### src/rtl/param_control_unit_if.sv
// Bus bundle between the control unit and its flash, PC, ALU, register file, SRAM and GPIO.
interface param_control_unit_if #(
    parameter int unsigned DATA_W = 8,
    parameter int unsigned PC_W   = 12
);
    logic [7:0]        flash_data;
    logic              flash_valid;
    logic [PC_W-1:0]   pc_value;
    logic [DATA_W-1:0] sram_read_data;
    logic [DATA_W-1:0] alu_result;
    logic [DATA_W-1:0] in_gpio;
    logic [DATA_W-1:0] reg_read_data_a;
    logic [DATA_W-1:0] reg_read_data_b;
    logic              a_greater;
    logic              a_equal;
    logic              carry_out;
    logic              bootstrapping;

    logic [2:0]        alu_opcode;
    logic [DATA_W-1:0] alu_a;
    logic [DATA_W-1:0] alu_b;
    logic [DATA_W-1:0] sram_write_data;
    logic [DATA_W-1:0] reg_write_data;
    logic [DATA_W-1:0] out_gpio;
    logic [7:0]        sram_addr;
    logic              sram_write_en;
    logic              reg_write_en;
    logic              pc_load;
    logic              pc_inc;
    logic              out_valid;
    logic [PC_W-1:0]   pc_next;
    logic [3:0]        reg_write_addr;
    logic [3:0]        reg_read_addr_a;
    logic [3:0]        reg_read_addr_b;
    logic [1:0]        state;
    logic [15:0]       instruction;
    logic              halted;
    logic              stack_err;

    modport master (
        input  flash_data, flash_valid, pc_value, sram_read_data, alu_result, in_gpio,
               reg_read_data_a, reg_read_data_b, a_greater, a_equal, carry_out, bootstrapping,
        output alu_opcode, alu_a, alu_b, sram_write_data, reg_write_data, out_gpio,
               sram_addr, sram_write_en, reg_write_en, pc_load, pc_inc, out_valid,
               pc_next, reg_write_addr, reg_read_addr_a, reg_read_addr_b,
               state, instruction, halted, stack_err
    );

    modport slave (
        output flash_data, flash_valid, pc_value, sram_read_data, alu_result, in_gpio,
               reg_read_data_a, reg_read_data_b, a_greater, a_equal, carry_out, bootstrapping,
        input  alu_opcode, alu_a, alu_b, sram_write_data, reg_write_data, out_gpio,
               sram_addr, sram_write_en, reg_write_en, pc_load, pc_inc, out_valid,
               pc_next, reg_write_addr, reg_read_addr_a, reg_read_addr_b,
               state, instruction, halted, stack_err
    );
endinterface

### src/rtl/param_control_unit.sv
// Two-byte fetch / one-cycle execute control unit with latched ALU flags and a return stack.
module param_control_unit #(
    parameter int unsigned DATA_W      = 8,
    parameter int unsigned PC_W        = 12,
    parameter int unsigned STACK_DEPTH = 4
) (
    input  logic                 clk,
    input  logic                 arst,
    param_control_unit_if.master bus
);
    localparam int unsigned IDX_W = (STACK_DEPTH > 1) ? $clog2(STACK_DEPTH) : 1;
    localparam int unsigned SP_W  = IDX_W + 1;

    typedef enum logic [1:0] {
        FETCH_HIGH = 2'b00,
        FETCH_LOW  = 2'b01,
        EXECUTE    = 2'b10,
        HALT       = 2'b11
    } state_t;

    state_t            state_q, state_d;
    logic [7:0]        high_q;
    logic [15:0]       instr_q;
    logic [2:0]        flags_q;   // {gt, eq, c}
    logic [SP_W-1:0]   sp_q;
    logic [PC_W-1:0]   stack_mem [STACK_DEPTH];
    logic              stack_err_q;
    logic              halted_q;
    logic [DATA_W-1:0] out_gpio_q;

    logic [3:0]      op, dst, fa, fb;
    logic [PC_W-1:0] target, stack_top;
    logic            stack_full, stack_empty, is_alu, push_ok;

    assign op          = instr_q[15:12];
    assign dst         = instr_q[11:8];
    assign fa          = instr_q[7:4];
    assign fb          = instr_q[3:0];
    assign target      = PC_W'(instr_q[11:0]);
    assign stack_full  = (sp_q == SP_W'(STACK_DEPTH));
    assign stack_empty = (sp_q == '0);
    assign stack_top   = stack_mem[IDX_W'(sp_q - SP_W'(1))];
    assign is_alu      = (op < 4'h6);
    assign push_ok     = (state_q == EXECUTE) && !arst && (op == 4'h7) && !stack_full;

    assign bus.state       = state_q;
    assign bus.instruction = instr_q;
    assign bus.halted      = halted_q;
    assign bus.stack_err   = stack_err_q;
    assign bus.out_gpio    = out_gpio_q;

    always_ff @(posedge clk or posedge arst) begin
        if (arst) state_q <= FETCH_HIGH;
        else      state_q <= state_d;
    end

    // Next state plus all combinational strobes and datapath steering.
    always_comb begin
        state_d             = state_q;
        bus.pc_inc          = 1'b0;
        bus.pc_load         = 1'b0;
        bus.pc_next         = '0;
        bus.alu_opcode      = 3'b001;
        bus.alu_a           = '0;
        bus.alu_b           = '0;
        bus.sram_addr       = '0;
        bus.sram_write_data = '0;
        bus.sram_write_en   = 1'b0;
        bus.reg_write_data  = '0;
        bus.reg_write_en    = 1'b0;
        bus.reg_write_addr  = dst;
        bus.reg_read_addr_a = '0;
        bus.reg_read_addr_b = '0;
        bus.out_valid       = 1'b0;
        case (state_q)
            FETCH_HIGH: if (bus.flash_valid) begin
                bus.pc_inc = !arst;
                state_d    = FETCH_LOW;
            end
            FETCH_LOW: if (bus.flash_valid) begin
                bus.pc_inc = !arst;
                state_d    = EXECUTE;
            end
            EXECUTE: begin
                state_d = (op == 4'h6 && dst == 4'h1) ? HALT : FETCH_HIGH;
                case (op)
                    4'h0, 4'h1, 4'h2, 4'h3, 4'h4, 4'h5: begin
                        bus.reg_read_addr_a = fa;
                        bus.reg_read_addr_b = fb;
                        bus.alu_a           = bus.reg_read_data_a;
                        bus.alu_b           = bus.reg_read_data_b;
                        bus.alu_opcode      = op[2:0];
                        bus.reg_write_data  = bus.alu_result;
                        bus.reg_write_en    = 1'b1;
                    end
                    4'h6: if (dst == 4'h0 && !stack_empty) begin
                        bus.pc_load = 1'b1;
                        bus.pc_next = stack_top;
                    end
                    4'h7: if (!stack_full) begin
                        bus.pc_load = 1'b1;
                        bus.pc_next = target;
                    end
                    4'h8: begin
                        bus.sram_addr      = {fa, fb};
                        bus.reg_write_data = bus.sram_read_data;
                        bus.reg_write_en   = 1'b1;
                    end
                    4'h9: begin
                        bus.reg_read_addr_a = dst;
                        bus.sram_addr       = {fa, fb};
                        bus.sram_write_data = bus.reg_read_data_a;
                        bus.sram_write_en   = 1'b1;
                    end
                    4'hA: begin
                        bus.pc_load = 1'b1;
                        bus.pc_next = target;
                    end
                    4'hB, 4'hC, 4'hD: begin
                        bus.pc_load = (op == 4'hB) ? flags_q[1] :
                                      (op == 4'hC) ? flags_q[2] : flags_q[0];
                        bus.pc_next = target;
                    end
                    4'hE: begin
                        bus.reg_write_data = bus.bootstrapping ? DATA_W'(bus.flash_data) : bus.in_gpio;
                        bus.reg_write_en   = 1'b1;
                    end
                    4'hF: begin
                        bus.reg_read_addr_a = dst;
                        bus.out_valid       = 1'b1;
                    end
                    default: ;
                endcase
            end
            HALT: ;
            default: ;
        endcase
    end

    // Fetch latches, flags, stack pointer and sticky status.
    always_ff @(posedge clk or posedge arst) begin
        if (arst) begin
            high_q      <= '0;
            instr_q     <= '0;
            flags_q     <= '0;
            sp_q        <= '0;
            stack_err_q <= 1'b0;
            halted_q    <= 1'b0;
            out_gpio_q  <= '0;
        end else begin
            case (state_q)
                FETCH_HIGH: if (bus.flash_valid) high_q <= bus.flash_data;
                FETCH_LOW:  if (bus.flash_valid) instr_q <= {high_q, bus.flash_data};
                EXECUTE: begin
                    if (is_alu) flags_q <= {bus.a_greater, bus.a_equal, bus.carry_out};
                    if (op == 4'h6 && dst == 4'h0) begin
                        if (stack_empty) stack_err_q <= 1'b1;
                        else             sp_q <= sp_q - SP_W'(1);
                    end
                    if (op == 4'h6 && dst == 4'h1) halted_q <= 1'b1;
                    if (op == 4'h7) begin
                        if (stack_full) stack_err_q <= 1'b1;
                        else            sp_q <= sp_q + SP_W'(1);
                    end
                    if (op == 4'hF) out_gpio_q <= bus.reg_read_data_a;
                end
                default: ;
            endcase
        end
    end

    // Stack storage carries no reset; emptiness is tracked by sp_q alone.
    always_ff @(posedge clk) begin
        if (push_ok) stack_mem[IDX_W'(sp_q)] <= bus.pc_value;
    end
endmodule

### src/flat_wrapper.sv
// flat-port wrapper written by rule: the top's interface ports become plain ports
module param_control_unit_flat 
#(
    parameter int unsigned DATA_W      = 8,
    parameter int unsigned PC_W        = 12,
    parameter int unsigned STACK_DEPTH = 4
)
  (clk, arst, bus_flash_data, bus_flash_valid, bus_pc_value, bus_sram_read_data, bus_alu_result, bus_in_gpio, bus_reg_read_data_a, bus_reg_read_data_b, bus_a_greater, bus_a_equal, bus_carry_out, bus_bootstrapping, bus_alu_opcode, bus_alu_a, bus_alu_b, bus_sram_write_data, bus_reg_write_data, bus_out_gpio, bus_sram_addr, bus_sram_write_en, bus_reg_write_en, bus_pc_load, bus_pc_inc, bus_out_valid, bus_pc_next, bus_reg_write_addr, bus_reg_read_addr_a, bus_reg_read_addr_b, bus_state, bus_instruction, bus_halted, bus_stack_err);
  param_control_unit_if #(.DATA_W(DATA_W), .PC_W(PC_W)) bus_i ();
  input  logic clk;
  input  logic arst;
  input wire logic [$bits(bus_i.flash_data)-1:0] bus_flash_data;
  input wire logic [$bits(bus_i.flash_valid)-1:0] bus_flash_valid;
  input wire logic [$bits(bus_i.pc_value)-1:0] bus_pc_value;
  input wire logic [$bits(bus_i.sram_read_data)-1:0] bus_sram_read_data;
  input wire logic [$bits(bus_i.alu_result)-1:0] bus_alu_result;
  input wire logic [$bits(bus_i.in_gpio)-1:0] bus_in_gpio;
  input wire logic [$bits(bus_i.reg_read_data_a)-1:0] bus_reg_read_data_a;
  input wire logic [$bits(bus_i.reg_read_data_b)-1:0] bus_reg_read_data_b;
  input wire logic [$bits(bus_i.a_greater)-1:0] bus_a_greater;
  input wire logic [$bits(bus_i.a_equal)-1:0] bus_a_equal;
  input wire logic [$bits(bus_i.carry_out)-1:0] bus_carry_out;
  input wire logic [$bits(bus_i.bootstrapping)-1:0] bus_bootstrapping;
  output wire logic [$bits(bus_i.alu_opcode)-1:0] bus_alu_opcode;
  output wire logic [$bits(bus_i.alu_a)-1:0] bus_alu_a;
  output wire logic [$bits(bus_i.alu_b)-1:0] bus_alu_b;
  output wire logic [$bits(bus_i.sram_write_data)-1:0] bus_sram_write_data;
  output wire logic [$bits(bus_i.reg_write_data)-1:0] bus_reg_write_data;
  output wire logic [$bits(bus_i.out_gpio)-1:0] bus_out_gpio;
  output wire logic [$bits(bus_i.sram_addr)-1:0] bus_sram_addr;
  output wire logic [$bits(bus_i.sram_write_en)-1:0] bus_sram_write_en;
  output wire logic [$bits(bus_i.reg_write_en)-1:0] bus_reg_write_en;
  output wire logic [$bits(bus_i.pc_load)-1:0] bus_pc_load;
  output wire logic [$bits(bus_i.pc_inc)-1:0] bus_pc_inc;
  output wire logic [$bits(bus_i.out_valid)-1:0] bus_out_valid;
  output wire logic [$bits(bus_i.pc_next)-1:0] bus_pc_next;
  output wire logic [$bits(bus_i.reg_write_addr)-1:0] bus_reg_write_addr;
  output wire logic [$bits(bus_i.reg_read_addr_a)-1:0] bus_reg_read_addr_a;
  output wire logic [$bits(bus_i.reg_read_addr_b)-1:0] bus_reg_read_addr_b;
  output wire logic [$bits(bus_i.state)-1:0] bus_state;
  output wire logic [$bits(bus_i.instruction)-1:0] bus_instruction;
  output wire logic [$bits(bus_i.halted)-1:0] bus_halted;
  output wire logic [$bits(bus_i.stack_err)-1:0] bus_stack_err;
  assign bus_i.flash_data = bus_flash_data;
  assign bus_i.flash_valid = bus_flash_valid;
  assign bus_i.pc_value = bus_pc_value;
  assign bus_i.sram_read_data = bus_sram_read_data;
  assign bus_i.alu_result = bus_alu_result;
  assign bus_i.in_gpio = bus_in_gpio;
  assign bus_i.reg_read_data_a = bus_reg_read_data_a;
  assign bus_i.reg_read_data_b = bus_reg_read_data_b;
  assign bus_i.a_greater = bus_a_greater;
  assign bus_i.a_equal = bus_a_equal;
  assign bus_i.carry_out = bus_carry_out;
  assign bus_i.bootstrapping = bus_bootstrapping;
  assign bus_alu_opcode = bus_i.alu_opcode;
  assign bus_alu_a = bus_i.alu_a;
  assign bus_alu_b = bus_i.alu_b;
  assign bus_sram_write_data = bus_i.sram_write_data;
  assign bus_reg_write_data = bus_i.reg_write_data;
  assign bus_out_gpio = bus_i.out_gpio;
  assign bus_sram_addr = bus_i.sram_addr;
  assign bus_sram_write_en = bus_i.sram_write_en;
  assign bus_reg_write_en = bus_i.reg_write_en;
  assign bus_pc_load = bus_i.pc_load;
  assign bus_pc_inc = bus_i.pc_inc;
  assign bus_out_valid = bus_i.out_valid;
  assign bus_pc_next = bus_i.pc_next;
  assign bus_reg_write_addr = bus_i.reg_write_addr;
  assign bus_reg_read_addr_a = bus_i.reg_read_addr_a;
  assign bus_reg_read_addr_b = bus_i.reg_read_addr_b;
  assign bus_state = bus_i.state;
  assign bus_instruction = bus_i.instruction;
  assign bus_halted = bus_i.halted;
  assign bus_stack_err = bus_i.stack_err;
  param_control_unit #(.DATA_W(DATA_W), .PC_W(PC_W), .STACK_DEPTH(STACK_DEPTH)) u_core (.clk(clk), .arst(arst), .bus(bus_i));
endmodule
### config.mk
export PLATFORM = ihp-sg13g2
export DESIGN_NAME = param_control_unit_flat
export DESIGN_NICKNAME = d
export VERILOG_FILES = /design/src/rtl/param_control_unit_if.sv /design/src/rtl/param_control_unit.sv /design/src/flat_wrapper.sv
export SDC_FILE = /design/constraint.sdc
export NUM_CORES = 1
export LEC_CHECK = 0
export BUFFER_PORTS_ARGS = -buffer_cell sg13g2_buf_2
export CORE_ASPECT_RATIO = 0.6
export CORE_MARGIN = 30
export CORE_UTILIZATION = 40
export DETAILED_ROUTE_END_ITERATION = 10
export PLACE_DENSITY = 0.67
export SLEW_MARGIN = 30
export SYNTH_ARGS = -nofsm -noshare
export SYNTH_HDL_FRONTEND = slang
export SYNTH_SLANG_ARGS = --single-unit
export TNS_END_PERCENT = 30
### constraint.sdc
create_clock -name clk -period 1.3 [get_ports clk]
set_input_delay 0.26 -clock clk [delete_from_list [all_inputs] [get_ports clk]]
set_output_delay 0.26 -clock clk [all_outputs]
set_load 0.01 [all_outputs]
==> summary.md, run 1 <==
| Metric | Value |
|---|---|
| Status | finished with violations |
| Failing checks | fanout limit, setup timing |
| Final Skew | 0.00756 ns |
| Setup tns final | -19.78 ns |
| Worst path arrival time | 1.42 ns |
| Clock sink total | 90 |
| Share of cells above drive strength 1 | 0.356 |
| IO buf count | 166 |
| Flop pwr share | 0.565 |
| Worst path bufs/invs | 4 |
| Clock buffer depth | 2 |
| R2R Setup Slk | -0.15 ns |
| Setup slack after layout | -0.377 ns |
| Clock group share of total power | 0.411 |
| Number of CTS-inserted buffers | 17 |
| Hold buffers post-CTS | 0 |
| Average wire per standard cell | 34.3 microns |
| CP max FO | 4 |
| Initial antenna violation count | 0 |
| Rows | 30 |
| RSZ-0062 raised after global routing | yes |
| Iteration-0 DRC Markers | 271 |
| Final net count | 814 |
| Psw | 960 uW |
| XOR/XNOR Fraction of Synth Area | 0.00324 |
| GRT overflow | 0 |
| Combinational Power Share | 0.024 |
| Worst IR Drop VDD | 10.1 mV |
| Fin util | 0.570 |
| Skew-Pair Late Insertion Delay | 0.30 ns |
| Clk pin slew, worst setup/hold paths | 0.03 ns |
| DR vias | 4,318 |
| Period utilization | 1.29 |
| Post-synthesis compound-gate area fraction | 0.0800 |
| Routed wl Metal3 | 11.7 mm |
| Final ANT Viol Nets | 0 |
| Vias in the first global route | 4,721 |
| Yosys cell types | 32 |
| Measured slew at the worst slew-check pin | 0.281 ns |
| Metal4 wire length | 709 microns |
| Largest family of logic cells by synthesized area | multiplexers |
| Post-DP HPWL | 21.2 mm |
| Initial Util | 0.410 |
| Place WS | -0.0441 ns |
| Max-fanout violation count | 1 |
| CP Class | flop to output pin |
| Worst Path Required | 1.04 ns |
| Final min period | 1.68 ns |
| Placer Congestion | 0.612 |
| Post-Syn Area | 0.00896 sq mm |
| Internal power | 5680 uW |
| DRC Markers | 0 |
| Max incr delay on CP | 0.22 ns |
| Final WL | 25.7 mm |
| Final-report setup violation count | 115 |
| Hold Slack | 0.157 ns |
| Die Y | 176 microns |
| Drt pass-1 iters | 4 |
| Post-placement cell count | 709 |
| CP top delay family | buffers and inverters |
| Synth Register Bits | 90 |
| Syn Area/Cell | 19.6 sq um |
| Tap cells | 0 |
| Max Fclk | 596 MHz |
| Multi-input gate area | 0.00415 sq mm |
| Slowest library cell on the worst path | nand3b_1 |
| N_diodes | 0 |
| Hold Vio Cnt, Final | 0 |
| Sequential share of the synthesized area | 0.492 |
| Slew headroom | 0.888 |
| Metal2 WL | 13.3 mm |
| Mux contribution to synthesized area | 0.237 |
| CTS root buf | buf_8 |
| P per Cell Area | 534 mW/mm^2 |
| Syn. warnings | 1 |
| Ports | 167 |
| First-pass GRT wire length | 36.9 mm |
| Area grow syn2layout | 38.9% |
| Synthesized instance count | 456 |
| Max-Cap Viols | 0 |
| Fin. max-slew vios | 0 |
| Switching Share | 0.145 |
| Worst hold path type | primary input to flop |
| Sequential Area | 0.00442 sq mm |
| Cell chain of the critical path | nand3b_1, buf_1, a21o_1, a21oi_2, buf_8, buf_2, a21o_1, buf_2 |
| Die area | 0.0445 sq mm |
| Die width | 253 microns |
| CTS tree | done |
| Startpoint Class | flop |
| Core area | 0.0218 sq mm |
| Via-to-Cell Ratio | 5.75 |
| Pleak | 0.681 uW |
| Post-Layout Cell Count | 751 |
| Post-synthesis simple-gate area fraction | 0.133 |
| GRT Util Overall | 0.0749 |
| FILL cells | 1,153 |
| Pin count of the biggest net entering global routing | 17 |
| H-tree level count | 4 |
| CP Capture Type | output pin |
==> state kept, by name, indices dropped and copies added, names as in the netlist <==
name,count
u_core.bus.stack_err,1
u_core.high_q,8
u_core.bus.out_gpio,8
u_core.bus.halted,1
u_core.sp_q,3
u_core.stack_mem,48
u_core.bus.instruction,16
u_core.bus.state,2
u_core.flags_q,3
==> final cells by class <==
type	count	area share
tie cells	48	0.0280
flip-flops and latches	90	0.355
multi-input cells	314	0.333
repair buffers	267	0.217
inverters	9	0.00394
clock inverters	6	0.00262
clock buffers	17	0.0602
==> stage by stage <==
stage | cell area (sq um) | power (uW)
after floorplan | 9300 | 3840
after global placement | 11200 | 3940
after detailed placement | 11200 | 3940
after CTS | 12300 | 6680
after global routing | 12400 | 6780
final | 12400 | 6640
==> power by group through the flow <==
stage               Combinational [uW]  Clock (uW)  Sequential [uW]
floorplan                         52.5           0             3790
global placement                   150           0             3790
detailed placement                 155           0             3790
CTS                                156        2770             3750
global route                       176        2850             3750
finish                             160        2730             3750
==> routing by layer <==
| layer | up-vias | part of all wire | GRT usage |
|---|---|---|---|
| Metal5 | - | 0 | 0 |
| Metal4 | 0 | 0.028 | 0.00165 |
| Metal3 | 95 | 0.45 | 0.125 |
| Metal2 | 2012 | 0.52 | 0.179 |
| Metal1 | 2211 | - | - |
==> cell usage after synthesis <==
cell type | instances | area share
a21o_1 | 16 | 0.023
mux2_1 | 115 | 0.23
inv_1 | 9 | 0.0055
a22oi_1 | 9 | 0.011
dfrbpq_1 | 90 | 0.49
buf_2 | 5 | 0.0051
nand3_1 | 6 | 0.0061
and2_1 | 44 | 0.045
buf_8 | 4 | 0.011
nand2_1 | 41 | 0.033
nor2b_2 | 1 | 0.0014
a221oi_1 | 13 | 0.021
or2_1 | 3 | 0.0030
tiehi | 1 | 0.00081
nand2b_1 | 4 | 0.0041
buf_1 | 26 | 0.021
nor3_2 | 1 | 0.0018
and3_1 | 4 | 0.0057
nor4_2 | 1 | 0.0024
mux4_1 | 1 | 0.0043
xnor2_1 | 1 | 0.0016
and4_1 | 1 | 0.0016
nand3b_1 | 6 | 0.0085
buf_4 | 7 | 0.011
nor2_1 | 7 | 0.0057
xor2_1 | 1 | 0.0016
a21oi_1 | 12 | 0.012
nor4_1 | 3 | 0.0036
nor3_1 | 5 | 0.0051
nand4_1 | 1 | 0.0012
o21ai_1 | 13 | 0.013
nor2b_1 | 5 | 0.0051
==> what timing repair did <==
item,CTS,global route
setup endpoints to repair,78,115
endpoints found under the hold margin,0,0
pin swaps,13,11
gates resized for setup,41,19
setup buffers,19,5
==> final timing paths <==
check | to | cells after the start | startpoint
max in group asynchronous | u_core.high_q[5]$_DFFE_PP0P_ | 4 | arst
min | u_core.flags_q[2]$_DFFE_PP0P_ | 2 | bus_a_greater
max reg2reg | u_core.stack_mem[1][1]$_DFFE_PP_ | 8 | u_core.bus.instruction[15]$_DFFE_PP0P_
min reg2reg | u_core.bus.stack_err$_DFFE_PP0P_ | 2 | u_core.bus.stack_err$_DFFE_PP0P_
min in group asynchronous | u_core.bus.state[1]$_DFFE_PP0P_ | 2 | arst
max | bus_pc_next[1] | 8 | u_core.bus.instruction[15]$_DFFE_PP0P_
==> cells in the final DEF, fill, tap and decap left out, drive strengths merged, types with 7 or more instances in the layout <==
master | Yosys | final
a21o | 16 | 16
and2 | 44 | 44
o21ai | 13 | 13
dfrbpq | 90 | 90
a22oi | 9 | 9
nor2 | 7 | 7
mux2 | 115 | 115
a221oi | 13 | 13
buf | 42 | 284
tiehi | 1 | 48
inv | 9 | 15
nand2 | 41 | 41
a21oi | 12 | 12
==> worst register-to-register path, delay by kind of cell (launching register included) <==
| family | cells | stage delay [ns] |
|---|---|---|
| buffers and inverters | 4 | 0.45 |
| and+or+nand+nor | 3 | 0.56 |
| DFF | 1 | 0.18 |
| muxes | 1 | 0.14 |
==> logic make-up after synthesis <==
family,after synthesis
XOR/XNOR,2
buffers and inverters,51
AO/OA/AOI/OAI,63
AND/OR/NAND/NOR,133
other,1
flip-flops,90
multiplexers,116
No activity file was read; power rests on OpenSTA's default activity.
==> inputs of run 2 (changes only) <==
--- a/config.mk
+++ b/config.mk
@@ -10,7 +10,9 @@
 export CORE_MARGIN = 30
 export CORE_UTILIZATION = 40
 export DETAILED_ROUTE_END_ITERATION = 10
+export HOLD_SLACK_MARGIN = 0.1
 export PLACE_DENSITY = 0.67
+export RECOVER_POWER = 100
 export SLEW_MARGIN = 30
 export SYNTH_ARGS = -nofsm -noshare
 export SYNTH_HDL_FRONTEND = slang
==> constraint.sdc (replaced) <==
create_clock -name clk -period 1.3 [get_ports clk]
set_input_delay 0.26 -clock clk [delete_from_list [all_inputs] [get_ports clk]]
set_output_delay 0.26 -clock clk [all_outputs]
set_load 0.05 [all_outputs]
==> summary.md, run 2 (synthesis results as in run 1) <==
| Metric | Value |
|---|---|
| Measured slew at the worst slew-check pin | 0.318 ns |
| Slew headroom | 0.873 |
| Worst path arrival time | 1.38 ns |
| Placer Congestion | 0.626 |
| Rows | 30 |
| FILL cells | 1,073 |
| N_diodes | 0 |
| Iteration-0 DRC Markers | 304 |
| P per Cell Area | 502 mW/mm^2 |
| Number of flip-flops in the largest register | 48 |
| Share of cells above drive strength 1 | 0.356 |
| Final WL | 26.3 mm |
| Final Skew | 0.00815 ns |
| Initial Util | 0.410 |
| Worst Path Required | 1.04 ns |
| Setup slack after layout | -0.338 ns |
| Max Fclk | 611 MHz |
| Hold buffers post-CTS | 0 |
| Initial antenna violation count | 0 |
| Most frequent cells in the layout | mux2_1, buf_1, buf_2, dfrbpq_1, buf_8 |
| Metal2 WL | 13.7 mm |
| Worst IR Drop VDD | 14.4 mV |
| Skew-Pair Late Insertion Delay | 0.30 ns |
| Worst hold path type | primary input to flop |
| Clk pin slew, worst setup/hold paths | 0.03 ns |
| Via-to-Cell Ratio | 5.80 |
| Status | finished with violations |
| Final-report setup violation count | 79 |
| Fin. max-slew vios | 0 |
| Clock sink total | 90 |
| Pleak | 0.659 uW |
| Hold Vio Cnt, Final | 0 |
| CTS root buf | buf_8 |
| IO buf count | 166 |
| Core area | 0.0218 sq mm |
| CP max FO | 7 |
| First-pass GRT wire length | 36.8 mm |
| CTS tree | done |
| DP Area | 0.0114 sq mm |
| GRT overflow | 0 |
| Failing checks | fanout limit, setup timing |
| Number of CTS-inserted buffers | 17 |
| RSZ-0062 raised after global routing | yes |
| Post-DP HPWL | 20.7 mm |
| Tot Pwr | 6730 uW |
| Ports | 167 |
| GRT Util Overall | 0.0753 |
| Fin util | 0.614 |
| H-tree level count | 4 |
| Final min period | 1.64 ns |
| Average wire per standard cell | 34.6 microns |
| Die Y | 176 microns |
| Period utilization | 1.26 |
| Largest reg by FF count | u_core.stack_mem |
| Drt pass-1 iters | 4 |
| Vias in the first global route | 4,581 |
| Tap cells | 0 |
| Final ANT Viol Nets | 0 |
| CP Class | flop to output pin |
| Final net count | 814 |
| DR vias | 4,403 |
| CP Capture Type | output pin |
| Max-fanout violation count | 1 |
| Final Cell Area | 0.0134 sq mm |
| DRC Markers | 0 |
| Commonest non-fill, non-tap cell in the layout | mux2_1 |
| Routed wl Metal3 | 11.9 mm |
| Metal4 wire length | 678 microns |
| Max-Cap Viols | 0 |
| Clock buffer depth | 2 |
| Die area | 0.0445 sq mm |
| Startpoint Class | flop |
| Die width | 253 microns |
| Area grow syn2layout | 49.7% |
| Pin count of the biggest net entering global routing | 17 |
==> run 2: cell types whose count changed in the layout (fill, tap and decap cells not counted), sizes merged <==
cell  change
buf       +8
==> run 2: final cells by class <==
class,count,area [sq um],area share
multi-input cells,314,4240,0.316
clock buffers,25,807,0.0602
tie cells,48,348,0.0260
repair buffers,267,3500,0.261
clock inverters,6,32.7,0.00244
flip-flops and latches,90,4430,0.330
inverters,9,49.0,0.00365
==> run 2: worst paths after layout <==
check,startpoint,endpoint,slack [ns],cells after the start
hold reg to reg,u_core.bus.stack_err$_DFFE_PP0P_,u_core.bus.stack_err$_DFFE_PP0P_,0.28,2
setup / recovery,u_core.bus.instruction[13]$_DFFE_PP0P_,bus_pc_next[2],-0.34,7
max in group asynchronous,arst,u_core.bus.out_gpio[4]$_DFFE_PP0P_,0.42,4
setup reg to reg,u_core.bus.state[1]$_DFFE_PP0P_,u_core.stack_mem[0][8]$_DFFE_PP_,-0.03,7
min in group asynchronous,arst,u_core.sp_q[1]$_DFFE_PP0P_,0.31,2
hold / removal,bus_a_greater,u_core.flags_q[2]$_DFFE_PP0P_,0.16,2
==> run 2: worst max-delay path, stage by stage, from the launching register on <==
cell      delay, ns
dfrbpq_2       0.22
nor2b_2        0.14
nand4_1        0.13
buf_4          0.13
buf_2          0.09
a221oi_1       0.14
a21o_2         0.14
buf_8          0.09
==> run 2: stage by stage <==
stage	instances	setup slack [ns]	setup TNS (ns)	hold slack, ns
after floorplan	503	-0.242	-4.76	0.298
after global placement	710	-0.0596	-0.391	0.276
after detailed placement	710	-0.0933	-1.23	0.278
after CTS	750	-0.305	-16.19	0.134
after global routing	759	-0.423	-22.72	0.128
final	759	-0.338	-14.62	0.158
==> run 2: power breakdown <==
group          internal (uW)  total, uW  switching [uW]
Clock                   1920       2810             888
Sequential              3750       3760            4.70
Combinational           73.0        158            84.6
Total                   5750       6730             977
==> run 2: timing repair <==
item,4_1_cts,5_1_grt
pin swaps,12,27
resized for setup,129,65
setup endpoints to repair,95,115
cloned,0,0
setup buffers,9,10
==> run 2: metal layers <==
layer	share of wire	global-route usage	up-vias
Metal1	-	-	2219
Metal5	0.0013	0	-
Metal4	0.026	0	2
Metal3	0.45	0.126	122
Metal2	0.52	0.181	2060
==> inputs of run 3 (changes only) <==
--- a/config.mk
+++ b/config.mk
@@ -11,7 +11,6 @@
 export CORE_UTILIZATION = 40
 export DETAILED_ROUTE_END_ITERATION = 10
 export HOLD_SLACK_MARGIN = 0.1
-export PLACE_DENSITY = 0.67
 export RECOVER_POWER = 100
 export SLEW_MARGIN = 30
 export SYNTH_ARGS = -nofsm -noshare
==> constraint.sdc (replaced) <==
create_clock -name clk -period 2 [get_ports clk]
set_input_delay 0.4 -clock clk [delete_from_list [all_inputs] [get_ports clk]]
set_output_delay 0.4 -clock clk [all_outputs]
set_load 0.05 [all_outputs]
==> summary.md, run 3 (synthesis results as in run 1) <==
| Metric | Value |
|---|---|
| Final net count | 779 |
| Area grow syn2layout | 30.8% |
| Most frequent cells in the layout | buf_2, mux2_1, dfrbpq_1, buf_1, tiehi |
| Worst IR Drop VDD | 13.7 mV |
| Average wire per standard cell | 35.1 microns |
| CTS root buf | buf_8 |
| IO buf count | 166 |
| Max Fclk | 517 MHz |
| Slew headroom | 0.855 |
| Hold Slack | 0.292 ns |
| Clock group share of total power | 0.412 |
| Clock buffer depth | 2 |
| R2R Path Start | u_core.bus.state[1]$_DFFE_PP0P_ |
| Worst path arrival time | 1.54 ns |
| CP Class | flop to output pin |
| Clock sink total | 90 |
| Number of flip-flops in the largest register | 48 |
| Ports | 167 |
| Via-to-Cell Ratio | 5.74 |
| Max-fanout violation count | 1 |
| R2R Setup Slk | 0.42 ns |
| Commonest non-fill, non-tap cell in the layout | buf_2 |
| Clk pin slew, worst setup/hold paths | 0.03 ns |
| Die Y | 176 microns |
| Setup tns final | 0 ns |
| Vias in the first global route | 4,352 |
| Largest reg by FF count | u_core.stack_mem |
| Die area | 0.0445 sq mm |
| DP Area | 0.0108 sq mm |
| Drt pass-1 iters | 4 |
| Hold endpoint | u_core.bus.stack_err$_DFFE_PP0P_ |
| Share of cells above drive strength 1 | 0.286 |
| Die width | 253 microns |
| Psw | 629 uW |
| Final Skew | 0.00374 ns |
| Worst r2r path cells | 6 |
| Status | finished with violations |
| Initial Util | 0.410 |
| Skew-Pair Late Insertion Delay | 0.30 ns |
| Pleak | 0.709 uW |
| Hold Vio Cnt, Final | 0 |
| DR vias | 4,110 |
| RSZ-0062 raised after global routing | yes |
| Initial antenna violation count | 0 |
| Worst hold path type | flop to flop |
| Rows | 30 |
| Core area | 0.0218 sq mm |
| P per Cell Area | 369 mW/mm^2 |
| Internal power | 3690 uW |
| Max-Cap Viols | 0 |
| Final ANT Viol Nets | 0 |
| Worst hold path stage count | 2 |
| Iteration-0 DRC Markers | 253 |
| Placer Congestion | 0.608 |
| Measured slew at the worst slew-check pin | 0.364 ns |
| Flop pwr share | 0.565 |
| GRT Util Overall | 0.0728 |
| Period utilization | 0.968 |
| FILL cells | 1,201 |
| Tap cells | 0 |
| Pin count of the biggest net entering global routing | 17 |
| Final min period | 1.94 ns |
| Fin. max-slew vios | 0 |
| Crit Reg-Reg Endpoint | u_core.stack_mem[0][7]$_DFFE_PP_ |
| CP Capture Type | output pin |
| Fin util | 0.537 |
| Final-report setup violation count | 0 |
| Final Cell Area | 0.0117 sq mm |
| Worst Path Required | 1.60 ns |
| Number of CTS-inserted buffers | 17 |
| Hold_sp | u_core.bus.stack_err$_DFFE_PP0P_ |
| Failing checks | fanout limit |
| DRC Markers | 0 |
| H-tree level count | 4 |
| GRT overflow | 0 |
| Tot Pwr | 4320 uW |
| Switching Share | 0.146 |
| Final WL | 25.1 mm |
| N_diodes | 0 |
| Combinational Power Share | 0.023 |
| Post-DP HPWL | 20.8 mm |
| First-pass GRT wire length | 35.3 mm |
| Startpoint Class | flop |
| CP max FO | 8 |
| CTS tree | done |
[run 3: cell count changes in the layout (fill, tap and decap cells not counted), sizes merged]
cell  delta
buf     -43
[run 3: power by group through the flow]
| stage | sequential, uW | clock (uW) | combinational [uW] |
|---|---|---|---|
| CTS | 2440 | 1800 | 99.2 |
| global placement | 2460 | 0 | 95.8 |
| global route | 2440 | 1860 | 112 |
| detailed placement | 2460 | 0 | 98.8 |
| floorplan | 2460 | 0 | 34.1 |
| finish | 2440 | 1780 | 101 |
[run 3: per-layer routing]
layer / track usage / routed length, microns
Metal2: 0.177 / 13300
Metal5: 0 / 5
Metal3: 0.120 / 11400
Metal4: 0 / 452
[run 3: what timing repair did]
action                                  CTS  global route
gates resized for setup                  10            13
hold buffers                              0             0
endpoints found under the hold margin     0             0
endpoints found under the setup margin   22            24
pin swaps                                 2             4
setup buffers                             5             7
[run 3: how the worst max path moves through the flow]
stage               cells after the start                                    from                      to  slack (ns)
floorplan                               7         u_core.bus.state[1]$_DFFE_PP0P_  bus_sram_write_data[0]        0.14
global placement                        6  u_core.bus.instruction[14]$_DFFE_PP0P_          bus_pc_next[8]        0.28
detailed placement                      6  u_core.bus.instruction[14]$_DFFE_PP0P_          bus_pc_next[5]        0.20
CTS                                     8  u_core.bus.instruction[12]$_DFFE_PP0P_          bus_pc_next[5]       0.006
global route                            7  u_core.bus.instruction[15]$_DFFE_PP0P_   bus_reg_write_data[2]       -0.01
finish                                  7  u_core.bus.instruction[15]$_DFFE_PP0P_   bus_reg_write_data[2]        0.06
[run 3: per-stage QoR]
step	cells	worst slack (ns)
5_1_grt	716	-0.0112
3_3_place_gp	681	0.275
4_1_cts	709	0.00638
2_1_floorplan	503	0.143
3_5_place_dp	681	0.203
6_report	716	0.0645
[run 3: worst max-delay path, stage by stage (launching register included)]
cell and delay (ns):
dfrbpq_1 0.18, buf_1 0.18, and2_1 0.18, and2_1 0.18
buf_2 0.15, a22oi_1 0.08, a21oi_1 0.10, buf_2 0.17
[run 3: layout make-up]
type,instances,area (sq um),area share
inverter,9,49.0,0.00418
tie,48,348,0.0297
sequential,90,4420,0.377
clock inverter,6,32.7,0.00279
timing repair buffer,232,2020,0.172
clock buffer,17,749,0.0640
multi-input combinational,314,4100,0.350
